===== src/rtl/xnor_compare_pipe.sv =====
// Two-stage masked XNOR comparator with popcount,
// equality flag and consecutive-match run detector.
module xnor_compare_pipe #(
  parameter  int WIDTH   = 8,
  parameter  int RUN_LEN = 4,
  localparam int POP_W   = $clog2(WIDTH + 1),
  localparam int CNT_W   = $clog2(RUN_LEN + 1)
) (
  input  logic             clk,
  input  logic             rst,
  input  logic             clear,
  input  logic             in_valid,
  output logic             in_ready,
  input  logic [WIDTH-1:0] inA,
  input  logic [WIDTH-1:0] inB,
  input  logic [WIDTH-1:0] mask,
  output logic             out_valid,
  input  logic             out_ready,
  output logic [WIDTH-1:0] outY,
  output logic [POP_W-1:0] out_pop,
  output logic             out_eq,
  output logic [CNT_W-1:0] run_count,
  output logic             run_hit
);

  typedef enum logic [1:0] {
    IDLE     = 2'd0,
    COUNTING = 2'd1,
    HIT      = 2'd2
  } run_state_t;

  localparam logic [CNT_W-1:0] RUN_MAX = CNT_W'(RUN_LEN);
  localparam logic [CNT_W-1:0] CNT_ONE = CNT_W'(1);

  logic             s1_valid;
  logic [WIDTH-1:0] s1_y;
  logic             s1_eq;
  logic             s2_valid;
  logic             s2_load;
  logic             in_fire;
  logic [CNT_W-1:0] cnt;
  logic [CNT_W-1:0] cnt_n;
  logic [CNT_W-1:0] cnt_inc;
  run_state_t       state;
  run_state_t       state_n;

  function automatic logic [POP_W-1:0] popcnt(
    input logic [WIDTH-1:0] v
  );
    logic [POP_W-1:0] s;
    s = '0;
    for (int i = 0; i < WIDTH; i++) begin
      s = s + POP_W'(v[i]);
    end
    return s;
  endfunction

  // Handshake and stage-advance qualifiers
  always_comb begin
    in_ready  = !clear && (!s1_valid || !s2_valid || out_ready);
    in_fire   = in_valid && in_ready;
    s2_load   = s1_valid && (!s2_valid || out_ready);
    s1_eq     = &s1_y;
    out_valid = s2_valid;
    cnt_inc   = cnt + CNT_ONE;
  end

  // Stage 1: capture the masked XNOR vector
  always_ff @(posedge clk or posedge rst) begin
    if (rst) begin
      s1_valid <= 1'b0;
      s1_y     <= '0;
    end else if (clear) begin
      s1_valid <= 1'b0;
    end else begin
      if (in_fire) begin
        s1_valid <= 1'b1;
        s1_y     <= ~(inA ^ inB) | ~mask;
      end else if (s2_load) begin
        s1_valid <= 1'b0;
      end
    end
  end

  // Stage 2: result vector, popcount and equality flag
  always_ff @(posedge clk or posedge rst) begin
    if (rst) begin
      s2_valid <= 1'b0;
      outY     <= '0;
      out_pop  <= '0;
      out_eq   <= 1'b0;
    end else if (clear) begin
      s2_valid <= 1'b0;
    end else begin
      if (s2_load) begin
        s2_valid <= 1'b1;
        outY     <= s1_y;
        out_pop  <= popcnt(s1_y);
        out_eq   <= s1_eq;
      end else if (out_ready) begin
        s2_valid <= 1'b0;
      end
    end
  end

  // Run detector state register
  always_ff @(posedge clk or posedge rst) begin
    if (rst) begin
      state <= IDLE;
      cnt   <= '0;
    end else if (clear) begin
      state <= IDLE;
      cnt   <= '0;
    end else begin
      state <= state_n;
      cnt   <= cnt_n;
    end
  end

  // Run detector next state, advancing only on S2 load
  always_comb begin
    state_n = state;
    cnt_n   = cnt;
    if (s2_load) begin
      unique case (state)
        IDLE: begin
          if (s1_eq) begin
            cnt_n   = CNT_ONE;
            state_n = (RUN_MAX == CNT_ONE) ? HIT : COUNTING;
          end
        end
        COUNTING: begin
          if (s1_eq) begin
            cnt_n   = cnt_inc;
            state_n = (cnt_inc == RUN_MAX) ? HIT : COUNTING;
          end else begin
            cnt_n   = '0;
            state_n = IDLE;
          end
        end
        HIT: begin
          if (!s1_eq) begin
            cnt_n   = '0;
            state_n = IDLE;
          end
        end
        default: begin
          cnt_n   = '0;
          state_n = IDLE;
        end
      endcase
    end
  end

  // Run detector outputs
  always_comb begin
    run_count = cnt;
    run_hit   = (state == HIT);
  end

endmodule


===== config.mk =====
export PLATFORM = ihp-sg13g2
export DESIGN_NAME = xnor_compare_pipe
export DESIGN_NICKNAME = d
export VERILOG_FILES = /design/src/rtl/xnor_compare_pipe.sv
export SDC_FILE = /design/constraint.sdc
export NUM_CORES = 1
export LEC_CHECK = 0
export BUFFER_PORTS_ARGS = -buffer_cell sg13g2_buf_1
export CORE_UTILIZATION = 40
export DETAILED_ROUTE_END_ITERATION = 10
export GPL_TIMING_DRIVEN = 0
export HOLD_SLACK_MARGIN = 0.03
export PLACE_DENSITY = 0.63
export SYNTH_ARGS = -nofsm -noshare
export SYNTH_HDL_FRONTEND = slang
export SYNTH_SLANG_ARGS = --single-unit

===== constraint.sdc =====
create_clock -name clk -period 3.74 [get_ports clk]
set_clock_uncertainty 0.2 [all_clocks]
set_input_delay 0.748 -clock clk [delete_from_list [all_inputs] [get_ports clk]]
set_output_delay 0.748 -clock clk [all_outputs]
set_load 0.05 [all_outputs]

===== ihp-sg13g2_excerpts/config.mk =====
# From ihp-sg13g2/config.mk (excerpt)
# The design's config.mk overrides what is set with ?=.
export DONT_USE_CELLS += \
sg13g2_lgcp_1 \
sg13g2_sighold \
sg13g2_slgcp_1 \
sg13g2_dfrbp_2
export MIN_ROUTING_LAYER    ?= Metal2
export MAX_ROUTING_LAYER    ?= Metal5

===== ihp-sg13g2_excerpts/tech.lef =====
# From ihp-sg13g2/lef/sg13g2_tech.lef (excerpt)
LAYER Metal2
  TYPE ROUTING ;
  DIRECTION VERTICAL ;
  PITCH 0.48 ;
  WIDTH 0.20 ;
END Metal2
LAYER Metal3
  TYPE ROUTING ;
  DIRECTION HORIZONTAL ;
  PITCH 0.42 ;
  WIDTH 0.20 ;
END Metal3
LAYER Metal4
  TYPE ROUTING ;
  DIRECTION VERTICAL ;
  PITCH 0.48 ;
  WIDTH 0.20 ;
END Metal4
LAYER Metal5
  TYPE ROUTING ;
  DIRECTION HORIZONTAL ;
  PITCH 0.42 ;
  WIDTH 0.20 ;
END Metal5
# From ihp-sg13g2/lef/sg13g2_stdcell.lef (excerpt)
SITE CoreSite
  CLASS CORE ;
  SIZE 0.48 BY 3.78 ;
END CoreSite

===== ihp-sg13g2_excerpts/setRC.tcl =====
# From ihp-sg13g2/setRC.tcl (excerpt)
# kohm/um and pF/um, for estimates until the routed wires are extracted.
set_layer_rc -layer Metal2 -resistance 2.53519E-03 -capacitance 1.69121E-04
set_layer_rc -layer Metal3 -resistance 1.54329E-03 -capacitance 1.82832E-04
set_layer_rc -layer Metal4 -resistance 6.31424E-04 -capacitance 1.66454E-04
set_layer_rc -layer Metal5 -resistance 6.84051E-04 -capacitance 8.57431E-05
set_wire_rc -signal -resistance 2.07259E-03 -capacitance 1.73072E-04
set_wire_rc -clock -resistance 2.48603E-03 -capacitance 1.44812E-04

===== ihp-sg13g2_excerpts/cells.lib =====
/* An excerpt, not the whole library; the values are those that the flow read. It holds, for a
   selection of cell families, the type with the most instances after synthesis (run 1). Some cells
   of the worst setup path after layout (run 1) are included. Delay tables are given for some arcs
   of that path, cut to the rows and columns near its slews and loads. Further tables are examples,
   with their first few index points only. Everything else is left out. */
/* ihp-sg13g2/lib/sg13g2_stdcell_typ_1p20V_25C.lib */
library (sg13g2_stdcell_typ_1p20V_25C) {
  delay_model : table_lookup;
  capacitive_load_unit (1,pf);
  leakage_power_unit : "1pW";
  time_unit : "1ns";
  voltage_unit : "1V";
  nom_temperature : 25;
  nom_voltage : 1.2;
  operating_conditions (sg13g2_stdcell_typ_1p20V_25C) {
    process : 1;
    temperature : 25;
    voltage : 1.2;
  }
  power_lut_template (POWER_7x7ds1) {
    variable_1 : input_transition_time;
    variable_2 : total_output_net_capacitance;
  }
  lu_table_template (TIMING_DELAY_7x7ds1) {
    variable_1 : input_net_transition;
    variable_2 : total_output_net_capacitance;
  }
  power_lut_template (passive_POWER_7x1ds1) {
    variable_1 : input_transition_time;
  }
  cell (sg13g2_a21oi_1) {
    area : 9.072;
    cell_leakage_power : 114.477;
    pin (Y) {
      direction : "output";
      function : "!((A1*A2)+B1)";
      timing () {
        related_pin : "A2";
        timing_sense : negative_unate;
        timing_type : combinational;
        cell_fall (TIMING_DELAY_7x7ds1) {
          index_1 ("0.0966, 0.174");
          index_2 ("0.001, 0.0234, 0.039");
          values ( \
            "0.0725252, 0.175583, 0.240124", \
            "0.0914559, 0.207923, 0.275062" \
          );
        }
      }
      internal_power () {
        related_pin : "B1";
        rise_power (POWER_7x7ds1) {
          index_1 ("0.0186, 0.0966, 0.174");
          index_2 ("0.001, 0.0234");
          values ( \
            "0.00220478, 0.00264468", \
            "0.00214634, 0.00240001", \
            "0.00229774, 0.00232475" \
          );
        }
      }
    }
    pin (A1) {
      direction : "input";
      capacitance : 0.00301392;
    }
    pin (A2) {
      direction : "input";
      capacitance : 0.00304949;
    }
    pin (B1) {
      direction : "input";
      capacitance : 0.00287829;
    }
  }
  cell (sg13g2_buf_1) {
    area : 7.2576;
    pin (X) {
      direction : "output";
      function : "A";
      timing () {
        related_pin : "A";
        timing_sense : positive_unate;
        timing_type : combinational;
        cell_fall (TIMING_DELAY_7x7ds1) {
          index_1 ("0.0186, 0.0966, 0.174");
          index_2 ("0.001, 0.0234, 0.039, 0.0648");
          values ( \
            "0.0526983, 0.107891, 0.142774, 0.200168", \
            "0.0854813, 0.142136, 0.177085, 0.234525", \
            "0.105421, 0.163464, 0.198522, 0.256115" \
          );
        }
      }
    }
    pin (A) {
      direction : "input";
      capacitance : 0.00226339;
    }
  }
  cell (sg13g2_dfrbpq_1) {
    area : 48.9888;
    cell_leakage_power : 510.516;
    pin (Q) {
      direction : "output";
      function : "IQ";
    }
    pin (CLK) {
      direction : "input";
      capacitance : 0.00276968;
      internal_power () {
        rise_power (passive_POWER_7x1ds1) {
          index_1 ("0.0186, 0.0966, 0.174");
          values ( \
            "0.0110468, 0.0106605, 0.0106869" \
          );
        }
      }
    }
    pin (D) {
      direction : "input";
      capacitance : 0.00141962;
    }
    pin (RESET_B) {
      direction : "input";
      capacitance : 0.00508666;
    }
    ff (IQ,IQN) {
      clear : "RESET_B'";
      clocked_on : "CLK";
      next_state : "D";
    }
  }
  cell (sg13g2_nand2_1) {
    area : 7.2576;
    cell_leakage_power : 81.2456;
    pin (Y) {
      direction : "output";
      function : "!(A*B)";
    }
    pin (A) {
      direction : "input";
      capacitance : 0.00288593;
    }
    pin (B) {
      direction : "input";
      capacitance : 0.00297812;
    }
  }
  cell (sg13g2_nor2_1) {
    area : 7.2576;
    cell_leakage_power : 82.9235;
    pin (Y) {
      direction : "output";
      function : "!(A+B)";
    }
    pin (A) {
      direction : "input";
      capacitance : 0.00304068;
    }
    pin (B) {
      direction : "input";
      capacitance : 0.00291906;
    }
  }
  cell (sg13g2_nor2b_1) {
    area : 9.072;
    pin (Y) {
      direction : "output";
      function : "!(A+!B_N)";
      timing () {
        related_pin : "A";
        timing_sense : negative_unate;
        timing_type : combinational;
        cell_rise (TIMING_DELAY_7x7ds1) {
          index_1 ("0.0186, 0.0966");
          index_2 ("0.001, 0.0234, 0.039");
          values ( \
            "0.035322, 0.168088, 0.258256", \
            "0.0582541, 0.20336, 0.293643" \
          );
        }
      }
    }
    pin (A) {
      direction : "input";
      capacitance : 0.00292348;
    }
    pin (B_N) {
      direction : "input";
      capacitance : 0.00226593;
    }
  }
}

* Word-level counts from Yosys, hierarchy flattened
Index checks and enable logic that the tools add are counted. W data, S select, Z words.
Storage, ports and cells: bits in registers 28, input port bits 29, output and inout port bits 19, word-level logic and storage cells 62
Operators by class: $add $sub $neg 8, equal/unequal tests 5, mux-type cells 19, bitwise operators 5, reductions and logical operators 17
Operators by type and width (count):
- $add A4 B1 Y4 | 4
- $not A8 Y8 | 2
- $mux W3 | 5
- $mux W2 | 6
- $pmux W3 S3 | 1
- $or A8 B8 Y8 | 1
- $reduce_and A8 Y1 | 1
- $xor A8 B8 Y8 | 1
- $mux W1 | 6
- $ne A3 B3 Y1 const B | 2
- $pmux W2 S3 | 1
- $reduce_bool A3 Y1 | 2
- $add A3 B1 Y4 | 1
- $reduce_and A2 Y1 | 2
- $add A2 B1 Y3 | 1
- $add A3 B1 Y3 const B | 1
- $eq A3 B3 Y1 const B | 1
- $logic_and A1 B1 Y1 | 3
- $logic_not A1 Y1 | 3
- $logic_or A1 B1 Y1 | 3
- $reduce_and A3 Y1 | 1
- $add A1 B1 Y2 | 1
- $eq A2 B1 Y1 const B | 1
- $eq A2 B2 Y1 const B | 1
- other kinds (3) | 3

* Longest topological paths before layout
Gate-level depths: netlist (run 1).
word-level depth 7, gate-level depth with buffers 8, gate-level depth less buffers 7

* Worst setup path after synthesis (run 1)
Ideal clock, no wire load.
path kind input to output, start point in out_ready, end point out in_ready, arrival 1151 ps, required time 2792 ps, slack 1641 ps, stages 2, path buffers 0, cell sequence nor2b_1 -> a21oi_1
On the way: word-level cells in the longest chain between the ends 2
Ends and longest elaborated chain:
- start: declaration | line 18 | input logic out_ready,
- $logic_or A1 B1 Y1 | line 60 | in_ready = !clear && (!s1_valid || !s2_valid || out_ready);
- $logic_and A1 B1 Y1 | line 60
- end: declaration | line 13 | output logic in_ready,
Every way passes these cells.

* Worst setup path after layout (run 1)
Ends and elaborated chain as after synthesis.

* Use of the excerpt's cells after synthesis (run 1)
Instances and area:
- dfrbpq_1 | count 27, area 1322.7 um2
- a21oi_1 | count 23, area 208.7 um2
- nand2_1 | count 15, area 108.9 um2
- nor2_1 | count 13, area 94.3 um2
- nor2b_1 | count 5, area 45.4 um2
- buf_1 | count 4, area 29.0 um2
- types not in the excerpt (26) | count 125, area 1538.4 um2
- total | count 212, area 3347.4 um2

* Cell delays on the worst setup path of the routed design (run 1)
Extracted parasitics: loads include the wires, and delays are computed at the effective capacitance, not at the whole load.
Launch: path kind input to output, arrival at the input port 0.7480 ns
Arcs:
- buf_1 | arc A to X, edges fall to fall, input wire delay 0.0000 ns, input transition 0.0000 ns, fanout 2, load capacitance 0.0060 pF, arc delay 0.0571 ns
- nor2b_1 | arc A to Y, edges fall to rise, input wire delay 0.0000 ns, input transition 0.0274 ns, fanout 3, load capacitance 0.0142 pF, arc delay 0.1171 ns
- a21oi_1 | arc A2 to Y, edges rise to fall, input wire delay 0.0001 ns, input transition 0.1321 ns, fanout 2, load capacitance 0.0086 pF, arc delay 0.1185 ns
- buf_1 | arc A to X, edges fall to fall, input wire delay 0.0001 ns, input transition 0.0778 ns, fanout 1, load capacitance 0.0525 pF, arc delay 0.1984 ns
End of the path: arrival 1.2400 ns, required time 2.7920 ns, slack 1.5520 ns

==> results.py, run 1 <==
metrics = {
    "floorplanning": {
        "num_rows": 23,
        "design.portCount": 48,
        "die_x_um": 126.5,
        "die_y_um": 126.5,
        "start_util_pct": 42.22,
        "tap-cell-count": 0,
        "core_um2": 7929,
        "dieArea_um2": 16000,
    },
    "logic_synthesis": {
        "yosys.area.top_type": "dfrbpq_1",
        "synth-compound-area-share_pct": 16.53,
        "yosysMostFrequentCell": "dfrbpq_1",
        "syn-cell-area_um2": 3348,
        "synth_xor_area_share_pct": 7.805,
        "synth-seq-area-share_pct": 39.51,
        "synth_ff_type": "dfrbpq_1",
        "syn_avg_cell_area_um2": 15.79,
        "synth.area.top_cells": "dfrbpq_1 40%, a21oi_1 6.2%, a21o_1 4.9%, xor2_1 4.8%, mux2_1 4.3%",
        "synth_cells": 212,
        "ys_ff_latch": 27,
        "ys_types": 32,
        "synth.top_cells.by_count": "27 x dfrbpq_1, 23 x a21oi_1, 15 x nand2_1",
        "yosys.area_share.simple_pct": 22.71,
        "ys_warn_count": 1,
        "synth_comb_area_leader": "simple AND/OR/NAND/NOR gates",
        "syn-num-nets": 241,
        "synth.top_cell.area_share_pct": 39.51,
        "synth_mux_area_share_pct": 4.933,
    },
    "flow_run": {
        "cap_viol_max_count": 0,
    },
    "pwr": {
        "power_switching_mw": 0.2813,
        "switching_share_pct": 30.48,
        "pwr-share-comb_pct": 36.0,
        "p_int_mw": 0.6412,
        "pwr_density_cell_nw_per_um2": 235.9,
        "p_leak_nw": 269.0,
        "vdd_drop_max_uv": 2328,
        "finalPower_mw": 0.9228,
        "power_frac_clock_pct": 11.9,
        "seqPwrFrac_pct": 52.1,
    },
    "clock_network": {
        "clk_pin_slew_ps": 40,
        "htreeDepth": 2,
        "cts_root_buffer": "buf_4",
        "cts_resized": 0,
        "clk_latency_ps": 200,
        "ctsHoldBuffers": 0,
        "cts_tree": "built",
        "clock-sinks": 27,
        "cts_buffer_depth": 2,
        "postCtsSetupRepairBufs": 0,
        "cts-buffers-inserted": 5,
    },
    "setup_path": {
        "crit_path_end_kind": "primary output",
        "cp-startpoint": "out_ready",
        "slowest_delay_ps": 200,
        "required_ps": 2790,
        "crit_path_max_fanout": 3,
        "reg2reg_from": "s1_y[1]$_DFFE_PP0P_",
        "start_kind": "primary input",
        "crit_arrival_ps": 1240,
        "cpMostUsedCell": "buf_1",
        "slowest_stage": "buf_1",
        "critPathKind": "in2out",
        "path_cells": "buf_1, nor2b_1, a21oi_1, buf_1",
    },
    "placement": {
        "dpl.cell_count": 279,
        "hpwlAfterDp_um": 5150,
        "routabilityCongestion": 0.5163,
        "portBuffers": 47,
    },
    "global_routing": {
        "use_metal3_pct": 10.14,
        "grt_pass1_wl_um": 10180,
        "antenna_found_initial": 0,
        "grt_pass1_vias": 1736,
        "grtUsagemetal2_pct": 13.15,
        "grt_overflow_total": 0,
        "use_metal4_pct": 0,
        "grt_start_max_net_pins": 9,
        "top_usage_layer": "Metal2",
        "grtUsageTotal_pct": 5.746,
    },
    "timing": {
        "timing.final.crit_share_pct": 58.50,
        "fmax_ghz": 0.4570,
        "finalSetupTns_ps": 0,
        "setup_violations": 0,
        "period_needed_ps": 2188,
        "relSlewSlack_pct": 89.71,
        "drv_fanout": 0,
        "worst_pin_slew_ps": 257.9,
        "hold_violations": 0,
        "rsz0062_at_grt": "false",
        "maxSlewViolCount": 0,
    },
    "drt": {
        "routed_wl_um": 6289,
        "vias_per_cell": 5.702,
        "routed-via-count": 1625,
        "drcViolationCount": 0,
        "wl_per_cell_um": 22.07,
        "drt-initial-drc-count": 64,
        "firstDrtPassIters": 4,
        "ant_nets": 0,
    },
    "run_status": {
        "outcome": "completed",
    },
    "hold_path": {
        "min-delay-path-class": "reg2reg",
        "min-delay-start": "out_pop[1]$_DFFE_PP0P_",
    },
    "finish": {
        "nNetsFinal": 315,
        "stdcell_count": 285,
        "final_layout_size_suffix_gt1_share_pct": 7.719,
        "syn_to_final_growth_pct": 16.86,
        "diodes": 0,
    },
}
-- power by group through the flow --
stage,Clock (mW),Sequential [mW],Combinational [mW]
after global placement,0,0.485,0.319
after global routing,0.127,0.486,0.363
after CTS,0.117,0.482,0.334
after detailed placement,0,0.487,0.334
after floorplan,0,0.553,0.189
final,0.110,0.480,0.332
-- routing by layer --
metal	wire [µm]	part of all wire [%]
Metal5	0	0
Metal4	102	1.6
Metal3	3153	50
Metal2	3033	48
-- metrics by stage --
stage | instance area (µm²) | worst slack, ps | util (%) | hold slack, ps
3_3_place_gp | 3689 | 1583 | 46.52 | 70.80
2_1_floorplan | 3348 | 1641 | - | 101.9
3_5_place_dp | 3834 | 1570 | 48.35 | 75.55
4_1_cts | 3912 | 1567 | 49.34 | 88.63
5_1_grt | 3912 | 1521 | 49.34 | 101.5
6_report | 3912 | 1552 | 49.34 | 80.85
-- flip-flops by register name, summed over array words and instances, names as in the netlist --
| name | cells |
|---|---|
| state | 2 |
| s1_valid | 1 |
| out_pop | 4 |
| out_valid | 1 |
| outY | 8 |
| s1_y | 8 |
| run_count | 3 |
-- kinds of logic (layout without fill, tap and decap cells) --
group                  after synthesis  after routing
flip-flops                          27             27
XOR/XNOR                            18             18
buffers and inverters               22             95
AND/OR/NAND/NOR                     83             83
AO/OA/AOI/OAI                       53             53
multiplexers                         9              9
-- worst max-delay path, delay by kind of cell --
kind,cells,cell delay (ps)
simple gates,1,120
buf+inv,2,260
compound gates,1,120
-- final cells by class --
type	instances	area, µm²
plain buffers	14	241.3
clock buffers	5	72.58
clock inverters	1	5.443
fillers	475	4017
inverters	8	43.55
multi-input cells	163	1740
flip-flops and latches	27	1323
repair buffers	67	486.3
-- placed cells by master, fill, tap and decap left out, drive strengths merged --
master,count
a221oi,2
dfrbpq,27
nand4,6
and3,2
and4,2
buf,86
nor2b,5
nand2,15
nand3,8
or2,6
inv,9
a21o,13
a21oi,24
nand2b,5
xnor2,7
nor2,14
a22oi,5
xor2,11
nor3,9
nor4,3
o21ai,9
mux2,9
and2,8
-- final timing paths --
| kind | endpoint | cells after the start | slack (ps) |
|---|---|---|---|
| worst min register to register | out_pop[1]$_DFFE_PP0P_ | 2 | 80 |
| min in group asynchronous | state[1]$_DFFE_PP0P_ | 4 | 860 |
| worst max register to register | state[1]$_DFFE_PP0P_ | 10 | 1780 |
| worst min-delay path | out_pop[1]$_DFFE_PP0P_ | 2 | 80 |
| max in group asynchronous | outY[2]$_DFFE_PP0P_ | 4 | 2350 |
| worst max-delay path | in_ready | 4 | 1550 |
Note: power is estimated with default switching activity, not from simulation.
==> run 2: changes to the inputs <==
ABC_AREA = 1   (was unset)
PLACE_DENSITY = 0.68   (was 0.63)
clock period = 1.8 ns   (was 3.74 ns; I/O delays follow)
==> run 2 against run 1 <==
Against the previous run:
- the flow now finishes with violations (negative setup slack)
- clock power up 98%
- register-to-register slack worse by 1800 ps
- synthesized area down 21%
- power up 100%
- critical endpoint is now state[1]$_DFFE_PP0P_
- highest routed layer unchanged
==> results.py, run 2 <==
metrics = {
    "global_routing": {
        "grt_start_max_net_pins": 9,
        "grtUsageTotal_pct": 5.208,
        "grt_pass1_wl_um": 8172,
        "antenna_found_initial": 0,
        "grtUsagemetal2_pct": 13.19,
        "top_usage_layer": "Metal2",
        "grt_pass1_vias": 1433,
        "grt_overflow_total": 0,
        "use_metal4_pct": 0,
        "use_metal3_pct": 8.290,
    },
    "setup_path": {
        "crit_path_end": "state[1]$_DFFE_PP0P_",
        "ff2ff_path_depth": 17,
        "required_ps": 1680,
        "critPathKind": "reg2reg",
        "crit_path_max_fanout": 3,
        "start_kind": "register",
        "crit_path_end_kind": "register",
        "cp-startpoint": "s1_y[0]$_DFFE_PP0P_",
        "crit_arrival_ps": 1740,
        "reg2reg_from": "s1_y[0]$_DFFE_PP0P_",
        "reg2reg_to": "state[1]$_DFFE_PP0P_",
        "reg2reg_slack_ps": -70,
    },
    "logic_synthesis": {
        "ys_warn_count": 1,
        "synth.top_cell.area_share_pct": 49.73,
        "syn-num-nets": 211,
        "synth.area.top_cells": "dfrbpq_1 50%, nand2_1 9.8%, o21ai_1 6.8%, nand3_1 5.8%, inv_1 5.3%",
        "syn-cell-area_um2": 2660,
        "yosys.area.top_type": "dfrbpq_1",
        "synth-seq-area-share_pct": 49.73,
        "synth.top_cells.by_count": "36 x nand2_1, 27 x dfrbpq_1, 26 x inv_1",
        "yosysMostFrequentCell": "nand2_1",
        "ys_ff_latch": 27,
        "syn_avg_cell_area_um2": 14.61,
        "synth_cells": 182,
        "ys_types": 19,
        "synth_ff_type": "dfrbpq_1",
    },
    "clock_network": {
        "clock-sinks": 27,
        "cts_tree": "built",
        "cts_buffer_depth": 2,
        "cts_root_buffer": "buf_4",
        "ctsHoldBuffers": 0,
        "htreeDepth": 2,
        "clk_latency_ps": 190,
        "cts-buffers-inserted": 5,
        "clk_pin_slew_ps": 50,
    },
    "pwr": {
        "pwr_density_cell_nw_per_um2": 553.5,
        "finalPower_mw": 1.880,
        "p_leak_nw": 201.7,
        "vdd_drop_max_uv": 3101,
    },
    "timing": {
        "fmax_ghz": 0.5356,
        "hold_violations": 0,
        "drv_fanout": 0,
        "relSlewSlack_pct": 90.47,
        "timing.final.crit_share_pct": 103.7,
        "setup_slack_ps": -67.24,
        "finalSetupTns_ps": -79.68,
        "rsz0062_at_grt": "true",
        "maxSlewViolCount": 0,
        "worst_pin_slew_ps": 238.8,
        "period_needed_ps": 1867,
        "setup_violations": 4,
    },
    "drt": {
        "firstDrtPassIters": 4,
        "drcViolationCount": 0,
        "metal3_length_um": 2206,
        "ant_nets": 0,
        "wl_per_cell_um": 19.51,
        "wirelength_metal2_um": 2879,
        "routed_wl_um": 5170,
        "vias_per_cell": 5.102,
        "wl_metal4_um": 84,
        "drt-initial-drc-count": 56,
        "routed-via-count": 1352,
    },
    "finish": {
        "stdcell_count": 265,
        "reg_top3": "outY: 8 flops, s1_y: 8 flops, out_pop: 4 flops",
        "final_layout_size_suffix_gt1_share_pct": 15.47,
        "nFillCells": 393,
        "nNetsFinal": 295,
        "final_cell_mix": "76 x buf_1, 26 x nand2_1, 25 x dfrbpq_1, 23 x inv_1, 20 x o21ai_1",
        "layout_commonest_cell": "buf_1",
        "diodes": 0,
        "fin_util_pct": 52.75,
        "syn_to_final_growth_pct": 27.69,
    },
    "run_status": {
        "violations": "negative setup slack",
        "outcome": "finished with violations",
    },
    "floorplanning": {
        "die_x_um": 116.5,
        "core_um2": 6439,
        "design.portCount": 48,
        "dieArea_um2": 13580,
        "num_rows": 21,
        "start_util_pct": 41.31,
        "tap-cell-count": 0,
        "die_y_um": 116.5,
    },
    "placement": {
        "portBuffers": 47,
        "dpl.cell_count": 237,
        "routabilityCongestion": 0.4987,
        "hpwlAfterDp_um": 3909,
    },
    "hold_path": {
        "min-delay-path-class": "reg2reg",
        "hold_path_depth": 2,
    },
    "flow_run": {
        "cap_viol_max_count": 0,
    },
}
==> run 2: layout make-up <==
cell class | count | area (µm²) | share of cell area, %
flip-flops and latches | 27 | 1326 | 39.05
clock inverters | 1 | 5.443 | 0.1603
multi-input cells | 124 | 1228 | 36.16
plain buffers | 3 | 21.77 | 0.6410
clock buffers | 5 | 72.58 | 2.137
inverters | 28 | 170.6 | 5.021
repair buffers | 77 | 571.5 | 16.83
==> run 2: how the worst min path moves through the flow <==
stage	start	slack, ps	end
finish	outY[5]$_DFFE_PP0P_	90	outY[5]$_DFFE_PP0P_
detailed placement	outY[5]$_DFFE_PP0P_	80	outY[5]$_DFFE_PP0P_
CTS	outY[5]$_DFFE_PP0P_	90	outY[5]$_DFFE_PP0P_
global route	outY[5]$_DFFE_PP0P_	100	outY[5]$_DFFE_PP0P_
floorplan	state[1]$_DFFE_PP0P_	80	state[1]$_DFFE_PP0P_
global placement	outY[0]$_DFFE_PP0P_	80	outY[0]$_DFFE_PP0P_
==> run 2: per-layer routing <==
metal,vias to the layer above,share of wire (%)
Metal3,18,43
Metal5,-,0
Metal4,0,1.6
Metal2,562,56
Metal1,772,-
==> run 2: critical path, cell delays in order, from the launching register on <==
cell	delay (ps)
dfrbpq_2	210
inv_4	30
nand2_2	40
nand2_1	60
nand2_1	70
nand2_1	70
nand2_1	60
nand3_1	120
nand3_1	100
nand2_1	70
nand2_2	50
nand2_2	70
nor2_2	60
nand3_1	130
buf_2	130
nor3_1	110
nand3_1	120
nand2_1	60
==> run 2: metrics by stage <==
step | cell area (µm²) | setup WS [ps] | hold WS (ps)
detailed placement | 3059 | -122.9 | 80.78
global route | 3397 | -234.0 | 101.0
finish | 3397 | -67.24 | 91.46
global placement | 3001 | -73.11 | 76.48
floorplan | 2660 | 56.92 | 76.67
CTS | 3259 | -5.936 | 94.61
==> run 2: logic make-up (layout without fill, tap and decap cells) <==
family,Yosys count,after routing,share of synthesized area [%]
and+or+nand+nor,76,76,23.87
AOI/OAI and AO/OA,37,37,13.71
buffers and inverters,31,114,6.685
DFF,27,27,49.73
xor gates and xnor gates,11,11,6.003
==> run 2: power by group <==
group          switching, mW  internal (mW)
Combinational          0.419          0.203
Clock                  0.114          0.104
Sequential            0.0555          0.985
==> run 2: timing repair <==
item	CTS	global route
hold endpoints to repair	0	0
resized for setup	3	24
pin swaps	7	21
setup endpoints to repair	5	8
setup buffers	15	9
==> run 3: changes to the inputs <==
GPL_ROUTABILITY_DRIVEN = 0   (was unset)
SKIP_CTS_REPAIR_TIMING = 1   (was unset)
==> run 3 against run 2 <==
Against the previous run:
- the flow still finishes with violations (negative setup slack)
- combinational power down 6.3%
- routed wire length down 5.1%
- setup slack better by 18 ps
- power down 1.9%
- design area down 3.3%
- utilization down 1.7 points
- global-route usage down 0.16 points
- fmax up 1.0%
- via count down 3.3%
- critical endpoint is now run_count[1]$_DFFE_PP0P_
- largest power group unchanged
==> results.py, run 3 (synthesis gave the netlist of run 2 again) <==
metrics = {
    "timing": {
        "maxSlewViolCount": 0,
        "relSlewSlack_pct": 90.31,
        "drv_fanout": 0,
        "finalSetupTns_ps": -116.7,
        "period_needed_ps": 1849,
        "setup_slack_ps": -48.79,
        "fmax_ghz": 0.5409,
        "hold_violations": 0,
        "hold_slack_ps": 91.40,
        "worst_pin_slew_ps": 243.0,
        "timing.final.crit_share_pct": 102.7,
        "rsz0062_at_grt": "true",
        "setup_violations": 5,
    },
    "floorplanning": {
        "die_x_um": 116.5,
        "die_y_um": 116.5,
        "core_um2": 6439,
        "tap-cell-count": 0,
        "dieArea_um2": 13580,
        "start_util_pct": 41.31,
        "num_rows": 21,
        "design.portCount": 48,
    },
    "setup_path": {
        "crit_family": "simple AND/OR/NAND/NOR gates",
        "slowest_stage": "dfrbpq_2",
        "required_ps": 1670,
        "crit_arrival_ps": 1720,
        "crit_path_max_fanout": 3,
        "reg2reg_slack_ps": -50,
        "path_buf_inv": 2,
        "path_cells": "inv_4, nand2_2, nand3_1, nand3_1, nand3_1, nand2_1, nand2_2, nand3_1, nand2_2, nor2_2, nand3_1, buf_2, nor3_2, nand3_1, nand2_1",
        "start_kind": "register",
        "critPathKind": "reg2reg",
        "cpMostUsedCell": "nand3_1",
        "slowest_delay_ps": 210,
        "crit_path_end_kind": "register",
    },
    "drt": {
        "metal3_length_um": 2166,
        "drcViolationCount": 0,
        "firstDrtPassIters": 4,
        "wl_per_cell_um": 19.32,
        "vias_per_cell": 5.150,
        "routed_wl_um": 4908,
        "drt-initial-drc-count": 39,
        "ant_nets": 0,
        "wirelength_metal2_um": 2670,
        "wl_metal4_um": 71,
        "routed-via-count": 1308,
    },
    "finish": {
        "reg_top3": "outY: 8 flops, s1_y: 8 flops, out_pop: 4 flops",
        "final_cell_mix": "67 x buf_1, 31 x nand2_1, 27 x inv_1, 25 x dfrbpq_1, 20 x o21ai_1",
        "fin_util_pct": 51.03,
        "layout_commonest_cell": "buf_1",
        "nFillCells": 393,
        "final_layout_size_suffix_gt1_share_pct": 11.42,
        "nNetsFinal": 284,
        "syn_to_final_growth_pct": 23.53,
        "diodes": 0,
        "design_area_um2": 3286,
    },
    "run_status": {
        "violations": "negative setup slack",
        "outcome": "finished with violations",
    },
    "clock_network": {
        "cts_buffer_depth": 2,
        "clk_latency_ps": 190,
        "cts_tree": "built",
        "cts_root_buffer": "buf_4",
        "htreeDepth": 2,
        "clock-sinks": 27,
        "cts-buffers-inserted": 5,
        "clk_pin_slew_ps": 50,
    },
    "global_routing": {
        "antenna_found_initial": 0,
        "grtUsageTotal_pct": 5.043,
        "grt_pass1_wl_um": 7912,
        "grt_overflow_total": 0,
        "grt_start_max_net_pins": 9,
        "grt_pass1_vias": 1385,
    },
    "placement": {
        "portBuffers": 47,
        "hpwlAfterDp_um": 3909,
        "placed_cell_area_um2": 3059,
    },
    "hold_path": {
        "min-delay-path-class": "reg2reg",
    },
    "pwr": {
        "p_leak_nw": 208.7,
        "vdd_drop_max_uv": 2570,
        "pwr_density_cell_nw_per_um2": 561.1,
        "finalPower_mw": 1.844,
    },
    "flow_run": {
        "cap_viol_max_count": 0,
    },
}
-- run 3: cell type report --
cell class	instances	area, µm²	share of cell area, %
Inverter	28	163.3	4.970
Sequential cell	27	1326	40.36
Clock buffer	5	72.58	2.209
Multi-Input combinational cell	124	1208	36.78
Clock inverter	1	5.443	0.1657
Buffer	3	21.77	0.6626
Timing Repair Buffer	66	488.1	14.85
-- run 3: where the power goes --
group / switching (mW) / internal [mW] / total [mW]
clock: 0.117 / 0.104 / 0.221
sequential: 0.0549 / 0.985 / 1.04
combinational: 0.398 / 0.184 / 0.582
-- run 3: final timing paths --
| path | cells after the start | end | start |
|---|---|---|---|
| setup / recovery | 15 | run_count[1]$_DFFE_PP0P_ | s1_y[1]$_DFFE_PP0P_ |
| min in group asynchronous | 4 | run_count[0]$_DFFE_PP0P_ | rst |
| max in group asynchronous | 4 | s1_y[7]$_DFFE_PP0P_ | rst |
| hold / removal | 2 | outY[5]$_DFFE_PP0P_ | outY[5]$_DFFE_PP0P_ |
| setup reg to reg | 15 | run_count[1]$_DFFE_PP0P_ | s1_y[1]$_DFFE_PP0P_ |
| hold reg to reg | 2 | outY[5]$_DFFE_PP0P_ | outY[5]$_DFFE_PP0P_ |
-- run 3: stage by stage --
stage | setup slack [ps] | std cells
floorplan | 56.92 | 182
global placement | -73.11 | 229
detailed placement | -122.9 | 237
CTS | -139.7 | 243
global route | -161.2 | 254
finish | -48.79 | 254
-- run 3: metal layers --
metal | up-vias | GRT usage, % | share of wire, %
Metal5 | - | 0 | 0
Metal4 | 0 | 0 | 1.4
Metal3 | 12 | 8.238 | 44
Metal2 | 542 | 12.49 | 54
Metal1 | 754 | - | -
-- run 3: worst min-delay path: stages, from the launching register on --
cell and delay, ps:
dfrbpq_1 180, nand2_1 40, o21ai_1 40
